===== src/rtl/serial_subtractor32_if.sv =====
// Operand/result bundle for the bit-serial subtractor: request side drives
// start and operands, the subtractor returns status and held results.
interface serial_subtractor32_if #(
  parameter int WIDTH = 32
);
  logic             start;
  logic [WIDTH-1:0] in1;
  logic [WIDTH-1:0] in2;
  logic             bin;
  logic             busy;
  logic             done;
  logic [WIDTH-1:0] diff;
  logic             bout;
  logic             ovf;

  modport master (
    output start, in1, in2, bin,
    input  busy, done, diff, bout, ovf
  );

  modport slave (
    input  start, in1, in2, bin,
    output busy, done, diff, bout, ovf
  );
endinterface


===== src/rtl/serial_subtractor32.sv =====
// Bit-serial diff = in1 - in2 - bin, one bit per clock; WIDTH cycles after the
// accepting edge. start is ignored while busy; results hold until the next completion.
module serial_subtractor32 #(
  parameter int WIDTH = 32
) (
  input logic                  clk,
  input logic                  reset,
  serial_subtractor32_if.slave sub
);

  localparam int CW = (WIDTH > 1) ? $clog2(WIDTH) : 1;
  localparam logic [CW-1:0] LAST = CW'(WIDTH - 1);

  typedef enum logic {IDLE, RUN} state_t;

  state_t           state_q, state_d;
  logic [WIDTH-1:0] a_q, a_d;
  logic [WIDTH-1:0] b_q, b_d;
  logic [WIDTH-1:0] acc_q, acc_d;
  logic [WIDTH-1:0] diff_q, diff_d;
  logic [CW-1:0]    cnt_q, cnt_d;
  logic             carry_q, carry_d;
  logic             bout_q, bout_d;
  logic             ovf_q, ovf_d;
  logic             done_q, done_d;
  logic             busy;
  logic             sum;
  logic             cout;
  logic             nb;

  // Subtraction as A + ~B + ~bin: the carry chain holds the inverted borrow.
  assign nb   = ~b_q[0];
  assign sum  = a_q[0] ^ nb ^ carry_q;
  assign cout = (a_q[0] & nb) | (carry_q & (a_q[0] ^ nb));

  always_ff @(posedge clk or posedge reset) begin
    if (reset) begin
      state_q <= IDLE;
      a_q     <= '0;
      b_q     <= '0;
      acc_q   <= '0;
      diff_q  <= '0;
      cnt_q   <= '0;
      carry_q <= 1'b0;
      bout_q  <= 1'b0;
      ovf_q   <= 1'b0;
      done_q  <= 1'b0;
    end else begin
      state_q <= state_d;
      a_q     <= a_d;
      b_q     <= b_d;
      acc_q   <= acc_d;
      diff_q  <= diff_d;
      cnt_q   <= cnt_d;
      carry_q <= carry_d;
      bout_q  <= bout_d;
      ovf_q   <= ovf_d;
      done_q  <= done_d;
    end
  end

  always_comb begin
    state_d = state_q;
    case (state_q)
      IDLE:    if (sub.start) state_d = RUN;
      RUN:     if (cnt_q == LAST) state_d = IDLE;
      default: state_d = IDLE;
    endcase
  end

  always_comb begin
    a_d     = a_q;
    b_d     = b_q;
    acc_d   = acc_q;
    diff_d  = diff_q;
    cnt_d   = cnt_q;
    carry_d = carry_q;
    bout_d  = bout_q;
    ovf_d   = ovf_q;
    done_d  = 1'b0;
    if (state_q == IDLE) begin
      if (sub.start) begin
        a_d     = sub.in1;
        b_d     = sub.in2;
        carry_d = ~sub.bin;
        cnt_d   = '0;
      end
    end else begin
      a_d     = a_q >> 1;
      b_d     = b_q >> 1;
      acc_d   = {sum, acc_q[WIDTH-1:1]};
      carry_d = cout;
      cnt_d   = cnt_q + CW'(1);
      if (cnt_q == LAST) begin
        // On the last bit A[0]/B[0] are the operand MSBs and sum is the result MSB.
        diff_d = {sum, acc_q[WIDTH-1:1]};
        bout_d = ~cout;
        ovf_d  = (a_q[0] ^ b_q[0]) & (sum ^ a_q[0]);
        done_d = 1'b1;
        cnt_d  = '0;
      end
    end
  end

  always_comb begin
    busy = (state_q == RUN);
  end

  assign sub.busy = busy;
  assign sub.done = done_q;
  assign sub.diff = diff_q;
  assign sub.bout = bout_q;
  assign sub.ovf  = ovf_q;

endmodule


===== src/flat_wrapper.sv =====
// flat-port wrapper written by rule: the top's interface ports become plain ports
module serial_subtractor32_flat 
#(
  parameter int WIDTH = 32
)
  (clk, reset, sub_start, sub_in1, sub_in2, sub_bin, sub_busy, sub_done, sub_diff, sub_bout, sub_ovf);
  serial_subtractor32_if #(.WIDTH(WIDTH)) sub_i ();
  input logic clk;
  input logic reset;
  input wire logic [$bits(sub_i.start)-1:0] sub_start;
  input wire logic [$bits(sub_i.in1)-1:0] sub_in1;
  input wire logic [$bits(sub_i.in2)-1:0] sub_in2;
  input wire logic [$bits(sub_i.bin)-1:0] sub_bin;
  output wire logic [$bits(sub_i.busy)-1:0] sub_busy;
  output wire logic [$bits(sub_i.done)-1:0] sub_done;
  output wire logic [$bits(sub_i.diff)-1:0] sub_diff;
  output wire logic [$bits(sub_i.bout)-1:0] sub_bout;
  output wire logic [$bits(sub_i.ovf)-1:0] sub_ovf;
  assign sub_i.start = sub_start;
  assign sub_i.in1 = sub_in1;
  assign sub_i.in2 = sub_in2;
  assign sub_i.bin = sub_bin;
  assign sub_busy = sub_i.busy;
  assign sub_done = sub_i.done;
  assign sub_diff = sub_i.diff;
  assign sub_bout = sub_i.bout;
  assign sub_ovf = sub_i.ovf;
  serial_subtractor32 #(.WIDTH(WIDTH)) u_core (.clk(clk), .reset(reset), .sub(sub_i));
endmodule

===== config.mk =====
export PLATFORM = asap7
export DESIGN_NAME = serial_subtractor32_flat
export DESIGN_NICKNAME = d
export VERILOG_FILES = /design/src/rtl/serial_subtractor32_if.sv /design/src/rtl/serial_subtractor32.sv /design/src/flat_wrapper.sv
export SDC_FILE = /design/constraint.sdc
export NUM_CORES = 1
export LEC_CHECK = 0
export BUFFER_PORTS_ARGS = -buffer_cell BUFx2_ASAP7_75t_R
export CAP_MARGIN = 30
export CORE_MARGIN = 0.5
export CORE_UTILIZATION = 31
export CORNER = TC
export CTS_BUF_LIST = BUFx4_ASAP7_75t_R
export DETAILED_ROUTE_END_ITERATION = 8
export SLEW_MARGIN = 20
export SYNTH_ARGS = -nofsm -noshare
export SYNTH_HDL_FRONTEND = slang
export SYNTH_SLANG_ARGS = --single-unit

===== constraint.sdc =====
# times in ps, capacitances in fF
create_clock -name clk -period 480 [get_ports clk]
set_clock_uncertainty 10 [all_clocks]
set_input_delay 72 -clock clk [delete_from_list [all_inputs] [get_ports clk]]
set_output_delay 72 -clock clk [all_outputs]
set_load 2 [all_outputs]

==> results of run 1 <==
flip-flops by register name, summed over array words and instances, names as in the netlist, 5 cells and up:
name,cells
u_core.cnt_q,5
u_core.a_q,32
u_core.acc_q,31
u_core.sub.diff,32
u_core.b_q,32
cells in the final DEF, fill, tap and decap left out, types with 3 or more instances in the layout:
cell type    netlist  final
DFFASRHQNx1      137    137
TIEHIx1            1    137
BUFx2             38    102
NAND2x1           96     96
INVx1             71     69
OA21x2            65     65
AOI21x1           65     65
OA211x2           65     65
OR3x1             34     34
BUFx4              0     18
OAI21x1            5      5
BUFx3              6      5
INVx3              0      4
INVx5              0      4
AND3x1             3      3
XNOR2x2            3      3
power by group:
part           total, mW  switching (mW)  leakage [nW]  internal [mW]
combinational      0.515           0.259          44.8          0.256
sequential         0.681           0.104          24.2          0.577
clock              0.227           0.146          3.78         0.0814
path summary, 6_finish.rpt:
path | startpoint | to | slack (ps) | cells after the start
setup reg to reg | u_core.sub.busy | u_core.sub.diff[23] | 142 | 5
hold reg to reg | u_core.b_q[7] | u_core.b_q[6] | 40 | 1
hold / removal | reset | u_core.b_q[6] | 6 | 2
setup / recovery | u_core.sub.busy | sub_busy | 68 | 3
min in group clk | sub_in1[31] | u_core.a_q[31] | 14 | 2
max in group asynchronous | reset | u_core.a_q[9] | 323 | 3
cell type report:
class | count | area [µm²]
Timing Repair Buffer | 111 | 8.529
Clock buffer | 17 | 1.735
Sequential cell | 137 | 51.93
Tap cell | 128 | 3.732
Inverter | 72 | 3.324
Multi-Input combinational cell | 345 | 35.66
Clock inverter | 15 | 2.085
Fill cell | 1546 | 188.4
Tie cell | 137 | 5.992
metal layers:
metal / vias to the layer above / global-route usage [%] / wire (µm)
M1: 2307 / - / -
M2: 3489 / 14.68 / 698
M3: 285 / 12.04 / 797
M4: 53 / 2.195 / 125
M5: 0 / 1.354 / 32
M6: 0 / 0 / 0
M7: - / 0 / 0
kinds of logic after synthesis:
group                    synth area share (%)
AO/OA/AOI/OAI                           24.12
XOR/XNOR                               0.5071
other                                 0.04610
buffers and inverters                   7.637
AND/OR/NAND/NOR                         12.74
flip-flops                              54.73
adder cells (fa/ha/maj)                0.2151
synthesized netlist by cell type:
cell type / number / area, µm²
TIEHIx1: 1 / 0.04374
OR2x2: 1 / 0.08748
BUFx6f: 3 / 0.4374
OR4x1: 1 / 0.1021
INVx8: 1 / 0.1458
OR2x6: 1 / 0.1750
XNOR2x2: 3 / 0.4811
DFFASRHQNx1: 137 / 51.93
NAND2x1: 96 / 8.398
AOI21x1: 65 / 7.582
NOR2x1: 1 / 0.08748
OA211x2: 65 / 7.582
BUFx12f: 1 / 0.2624
AO32x1: 1 / 0.1166
BUFx2: 38 / 2.770
FAx1: 1 / 0.2041
OA21x2: 65 / 6.634
INVx1: 71 / 3.106
AND3x1: 3 / 0.2624
OA31x2: 1 / 0.2187
OR3x1: 34 / 2.974
OAI21x1: 5 / 0.5832
AO21x1: 2 / 0.1750
BUFx3: 6 / 0.5249
==> impl_results.md, run 1 <==
- Post-CTS Hold Buffers: 0
- Post-cts resize count: 0
- Clk root buf: BUFx4
- Via/cell ratio: 6.376
- Vias in the first global route: 5752
- Layout area overhead: 19.08%
- Startpoint Class: flip-flop
- CTS H-Tree Depth: 4
- Worst setup EP type: output pin
- Clock buffer count from CTS: 17
- Register area share after synthesis: 54.73%
- Max Cap Violations: 0
- Final Hold Viols: 0
- Core ar.: 301.4 µm²
- Arr. time, crit path: 330 ps
- Final antenna-violating net count: 0
- Average wire per standard cell: 1.719 µm
- Critical-path cell list: BUFx10 > INVx3 > BUFx2
- Cell area after synthesis: 94.89 µm²
- Via count: 6134
- Worst slew pin tran: 195.3 ps
- Worst Path Required: 398 ps
- Max VDD drop: 2.891 mV
- Clk sinks: 137
- Share of cells above drive strength 1: 33.81%
- Final nets: 890
- Avg Cell Area, Syn: 0.1574 µm²
- Final Slew Violations: 0
- Largest net degree at the start of global routing: 132
- Dpl hpwl: 1054 µm
- Setup TNS: 0 ps
- Gpl congestion: 0.5037
- Die area: 342.1 µm²
- Starting Density: 31.48%
- RSZ-0062 raised after global routing: false
- Crit-path max cell delay: 70 ps
- Clock Pin Slew Worst Setup and Hold Paths: 27 ps
- Flops & latches, synth: 137
- Tot Pwr: 1.423 mW
- CTS max path bufs: 2
- Final Util: 37.49%
- Port Buf Inserts: 103
- Final setup vio count: 0
- P_leak: 72.69 nW
- Placed inst area: 109.2 µm²
- CTS tree: done
- Crit path max fanout: 131
- Clock latency on the worst-skew pair: 76 ps
- DRC viols: 0
- Synth warn: 1
- DRT iter0 DRCs: 208
- Total Wirelength: 1654 µm
- First-pass GRT wire length: 2739 µm
- Outcome: finished clean
- Post-Syn Instances: 603
- Row Count: 64
- Fin crit share: 85.84%
- Dpl cells: 930
- Die width: 18.50 µm
- Total GRT Usage: 6.174%
- Hold Slack: 6.434 ps
- Buf/Inv on CP: 3
- Setup ws final: 67.95 ps
- Fin crit period: 412.1 ps
- Fin area: 113.0 µm²
- Antenna cell count: 0
- Ports: 104
- GR Overflow Total: 0
- Slowest CP cell: INVx3
- Initial DRT Pass Iterations: 4
- FMAX: 2.427 GHz
- Pwr dens: 12590 nW/µm²
- Final non-filler cell total: 962
- Setup Crit Path Kind: flip-flop to output pin
- Worst hold path class: input port to asynchronous set/reset pin
- Total setup buffers inserted after CTS: 0
- Die Height: 18.50 µm
- Unique masters post-synth: 24
- Worst relative slew slack: 38.97%
- Pre-CTS WS: 141.1 ps
- Cell family with most CP delay: buffers and inverters
No activity file was read; power rests on OpenSTA's default activity.
==> inputs of run 2 (changes only) <==
--- a/config.mk
+++ b/config.mk
@@ -8,10 +8,11 @@
 export BUFFER_PORTS_ARGS = -buffer_cell BUFx2_ASAP7_75t_R
 export CAP_MARGIN = 30
 export CORE_MARGIN = 0.5
-export CORE_UTILIZATION = 31
+export CORE_UTILIZATION = 30
 export CORNER = TC
 export CTS_BUF_LIST = BUFx4_ASAP7_75t_R
 export DETAILED_ROUTE_END_ITERATION = 8
+export MAX_ROUTING_LAYER = M5
 export SLEW_MARGIN = 20
 export SYNTH_ARGS = -nofsm -noshare
 export SYNTH_HDL_FRONTEND = slang
==> run 2 against run 1 <==
- global-route usage grew 1.5 points
- non-clock buffer count grew 2
- first-iteration DRC count shrank 37%
- sequential power is essentially flat
- cell area shrank 0.36%
- worst hold slack gained 3.1 ps
==> impl_results.md, run 2 (synthesis gave the netlist of run 1 again) <==
- Final Slew Violations: 0
- Setup Crit Path Kind: flip-flop to output pin
- Final setup vio count: 0
- First-pass GRT wire length: 2663 µm
- DRC viols: 0
- CP startpoint: u_core.sub.busy
- Tot Pwr: 1.415 mW
- Worst slew pin tran: 181.4 ps
- Hold Slack: 9.514 ps
- Initial DRT Pass Iterations: 4
- Via/cell ratio: 6.253
- Clock buffer count from CTS: 17
- Startpoint Class: flip-flop
- Max VDD drop: 2.532 mV
- Clk sinks: 137
- Antenna cell count: 0
- GR Overflow Total: 0
- Starting Density: 30.53%
- R2r startpoint: u_core.cnt_q[0]
- Arr. time, crit path: 295 ps
- Fin crit share: 78.49%
- Total Wirelength: 1642 µm
- Row Count: 65
- Final antenna-violating net count: 0
- FMAX: 2.654 GHz
- Dpl hpwl: 1051 µm
- Outcome: finished clean
- Via count: 6040
- Clock latency on the worst-skew pair: 76 ps
- Dpl cells: 932
- Max Cap Violations: 0
- CTS tree: done
- Die area: 352.8 µm²
- RSZ-0062 raised after global routing: false
- P_leak: 73.24 nW
- Worst setup EP type: output pin
- Core ar.: 310.8 µm²
- Average wire per standard cell: 1.700 µm
- Ports: 104
- Port Buf Inserts: 103
- Worst hold path class: input port to asynchronous set/reset pin
- Final nets: 892
- CTS H-Tree Depth: 4
- Die width: 18.78 µm
- Gpl congestion: 0.5264
- Worst R2R Setup Slack: 144 ps
- Final non-filler cell total: 966
- Fin crit period: 376.7 ps
- Die Height: 18.78 µm
- DRT iter0 DRCs: 132
- Worst reg-to-reg path cell count: 4
- Pwr dens: 12570 nW/µm²
- Clk root buf: BUFx4
- Setup TNS: 0 ps
- Total setup buffers inserted after CTS: 0
- Vias in the first global route: 5523
- Crit path max fanout: 43
- Worst relative slew slack: 43.31%
- Total GRT Usage: 7.708%
- Critical path destination: sub_busy
- Clock Pin Slew Worst Setup and Hold Paths: 25 ps
- Share of cells above drive strength 1: 33.97%
- CTS max path bufs: 2
- Worst Path Required: 398 ps
- Final Hold Viols: 0
- Largest net degree at the start of global routing: 76
- Most frequent cells in the layout: 137 x DFFASRHQNx1, 137 x TIEHIx1, 103 x BUFx2, 96 x NAND2x1, 69 x INVx1
- Layout area overhead: 18.65%
- RR Endpoint: u_core.sub.diff[24]
==> run 2: cell count changes in the layout (fill, tap and decap cells not counted) <==
cell / before / now
INVx2: 2 / 5
INVx3: 4 / 2
INVx5: 4 / 3
BUFx6f: 1 / 4
BUFx2: 102 / 103
BUFx10: 2 / 0
CKINVDCx6p67: 2 / 0
INVx6: 2 / 3
INVx4: 2 / 4
BUFx16f: 0 / 1
CKINVDCx5p33: 1 / 0
BUFx3: 5 / 4
==> run 2: worst min path at each step <==
stage / startpoint / to / slack, ps
final: reset / u_core.b_q[7] / 10
after floorplan: u_core.a_q[1] / u_core.a_q[0] / 44
after detailed placement: u_core.b_q[5] / u_core.b_q[4] / 46
after global placement: u_core.a_q[21] / u_core.a_q[20] / 45
after CTS: reset / u_core.b_q[14] / 9
after global routing: reset / u_core.b_q[7] / 5
==> run 2: through the flow <==
step | instance area, µm² | setup WS, ps | util (%)
final | 112.6 | 103.3 | 36.22
after detailed placement | 109.2 | 155.3 | 35.12
after CTS | 112.3 | 101.3 | 36.12
after floorplan | 100.8 | 28.05 | -
after global placement | 109.2 | 153.8 | 35.12
after global routing | 112.6 | 86.94 | 36.22
==> run 2: report_power, final <==
| group | internal [mW] | switching (mW) |
|---|---|---|
| combinational | 0.259 | 0.259 |
| sequential | 0.577 | 0.105 |
| clock | 0.0779 | 0.138 |
| total | 0.913 | 0.501 |
==> run 2: what timing repair did <==
| item | in CTS | in global routing |
|---|---|---|
| hold buffers | 1 | 0 |
| setup endpoints to repair | 0 | 0 |
| gates resized for setup | 0 | 0 |
| hold endpoints to repair | 23 | 0 |
==> run 2: metal layers <==
metal	track usage (%)	up-vias	wire length, µm
M7	-	-	0
M6	-	0	0
M2	14.59	3410	721
M4	1.989	59	100
M3	11.13	260	780
M5	1.435	0	40
M1	-	2311	-
==> run 2: layout make-up <==
cell class	count	area (µm²)
fill	1553	198.3
sequential	137	51.93
multi-input combinational	345	35.66
timing repair buffer	113	8.865
tie	137	5.992
tap	130	3.791
inverter	72	3.324
clock buffer	17	1.735
clock inverter	15	1.283
==> run 2: critical path, stage by stage, from the launching register on <==
cell and delay (ps):
DFFASRHQNx1 78, INVx3 71, BUFx2 48
==> inputs of run 3 (changes only) <==
==> constraint.sdc (replaced) <==
# times in ps, capacitances in fF
create_clock -name clk -period 315 [get_ports clk]
set_clock_uncertainty 10 [all_clocks]
set_input_delay 47.25 -clock clk [delete_from_list [all_inputs] [get_ports clk]]
set_output_delay 47.25 -clock clk [all_outputs]
set_load 2 [all_outputs]
==> run 3 against run 2 <==
- clock power is 76% higher
- register-to-register slack worse by 100 ps
- die area unchanged
- sequential share of layout area down 2.9 points
- combinational power grew 59%
- via count is 6.5% higher
- largest cell class unchanged
- largest power group unchanged
==> impl_results.md, run 3 (synthesis gave the netlist of run 1 again) <==
- Ports: 104
- Final nets: 969
- Worst setup EP type: output pin
- Clock latency on the worst-skew pair: 78 ps
- Arr. time, crit path: 245 ps
- Dpl hpwl: 1150 µm
- DRT iter0 DRCs: 167
- First-pass GRT wire length: 2826 µm
- Clk root buf: BUFx4
- Worst slew pin tran: 141.1 ps
- Final Slew Violations: 0
- RSZ-0062 raised after global routing: false
- Clk sinks: 137
- FMAX: 3.309 GHz
- CTS max path bufs: 2
- Via/cell ratio: 6.169
- Outcome: finished clean
- Commonest non-fill, non-tap cell in the layout: BUFx2
- Clock Pin Slew Worst Setup and Hold Paths: 28 ps
- Core ar.: 310.8 µm²
- Setup Crit Path Kind: flip-flop to output pin
- Max Cap Violations: 0
- Critical path destination: sub_busy
- Dpl cells: 944
- GR Overflow Total: 0
- R2r startpoint: u_core.sub.busy
- Die Height: 18.78 µm
- Switching Power: 0.8120 mW
- Worst Path Required: 258 ps
- Starting Density: 30.53%
- CTS H-Tree Depth: 4
- Fin crit share: 95.94%
- Hold Slack: 2.957 ps
- P_leak: 80.50 nW
- Startpoint Class: flip-flop
- Tot Pwr: 2.235 mW
- Switching Fraction: 36.33%
- DRC viols: 0
- Vias in the first global route: 5989
- Clock share of power: 17.0%
- RR Endpoint: u_core.a_q[17]
- Average wire per standard cell: 1.652 µm
- Register share of total power: 46.3%
- Comb pwr share: 36.7%
- Die area: 352.8 µm²
- Largest net degree at the start of global routing: 60
- Final non-filler cell total: 1043
- Fin crit period: 302.2 ps
- Layout area overhead: 26.54%
- Via count: 6434
- Pwr dens: 18620 nW/µm²
- Max VDD drop: 3.750 mV
- Worst hold path class: input port to flip-flop
- Worst relative slew slack: 55.89%
- Total Wirelength: 1723 µm
- Initial DRT Pass Iterations: 2
- Row Count: 65
- Antenna cell count: 0
- Setup TNS: 0 ps
- Share of cells above drive strength 1: 39.54%
- Die width: 18.78 µm
- Port Buf Inserts: 103
- Total GRT Usage: 8.167%
- Gpl congestion: 0.5316
- Final antenna-violating net count: 0
- Pint: 1.423 mW
- Final Hold Viols: 0
- CTS tree: done
- Worst reg-to-reg path cell count: 3
- Most frequent cells in the layout: 168 x BUFx2, 137 x DFFASRHQNx1, 137 x TIEHIx1, 96 x NAND2x1, 69 x INVx1
- CP startpoint: u_core.sub.busy
- Final setup vio count: 0
- Worst R2R Setup Slack: 41 ps
- Crit path max fanout: 25
- Clock buffer count from CTS: 17
[run 3: power groups by stage]
stage	clock [mW]	combinational [mW]	sequential (mW)
2_1_floorplan	0	0.670	1.03
4_1_cts	0.387	0.827	1.04
5_1_grt	0.404	0.872	1.05
6_report	0.380	0.820	1.04
3_5_place_dp	0	0.814	1.05
3_3_place_gp	0	0.807	1.05
[run 3: worst max-delay path, cell delays in order, from the launching register on]
cell         delay [ps]
DFFASRHQNx1          89
INVx5                44
BUFx2                34
[run 3: layer usage]
| layer | track usage [%] | wire (µm) | share of wire (%) | vias up |
|---|---|---|---|---|
| M2 | 15.37 | 747 | 43 | 3637 |
| M5 | 1.670 | 45 | 2.6 | 0 |
| M6 | - | 0 | 0 | 0 |
| M3 | 12.17 | 841 | 49 | 266 |
| M7 | - | 0 | 0 | - |
| M4 | 1.582 | 89 | 5.2 | 66 |
| M1 | - | - | - | 2465 |
[run 3: worst min path at each step]
| stage | start | to | cells after the start |
|---|---|---|---|
| floorplan | u_core.a_q[1] | u_core.a_q[0] | 1 |
| CTS | sub_in2[0] | u_core.b_q[0] | 4 |
| global route | sub_in1[26] | u_core.a_q[26] | 4 |
| global placement | u_core.b_q[9] | u_core.b_q[8] | 1 |
| finish | sub_in1[26] | u_core.a_q[26] | 4 |
| detailed placement | u_core.b_q[9] | u_core.b_q[8] | 1 |
[run 3: stage by stage]
step | setup WS [ps] | util [%] | cell area [µm²]
after floorplan | 64.23 | - | 100.9
after global placement | 58.91 | 35.57 | 110.6
after detailed placement | 56.94 | 35.57 | 110.6
after CTS | 0.9966 | 38.55 | 119.8
after global routing | 0.7282 | 38.63 | 120.1
final | 12.79 | 38.63 | 120.1
[run 3: area by class of cell]
| cell class | count | area, µm² |
|---|---|---|
| multi-input cells | 345 | 35.66 |
| clock buffers | 17 | 1.735 |
| inverters | 72 | 3.353 |
| well taps | 130 | 3.791 |
| tie cells | 137 | 5.992 |
| fillers | 1561 | 190.8 |
| repair buffers | 190 | 14.77 |
| flip-flops and latches | 137 | 51.93 |
| clock inverters | 15 | 2.829 |
[run 3: what timing repair did]
action,4_1_cts,5_1_grt
resized for setup,1,1
hold endpoints to repair,105,2
hold buffers,64,2
endpoints found under the setup margin,1,1
setup buffers,0,1
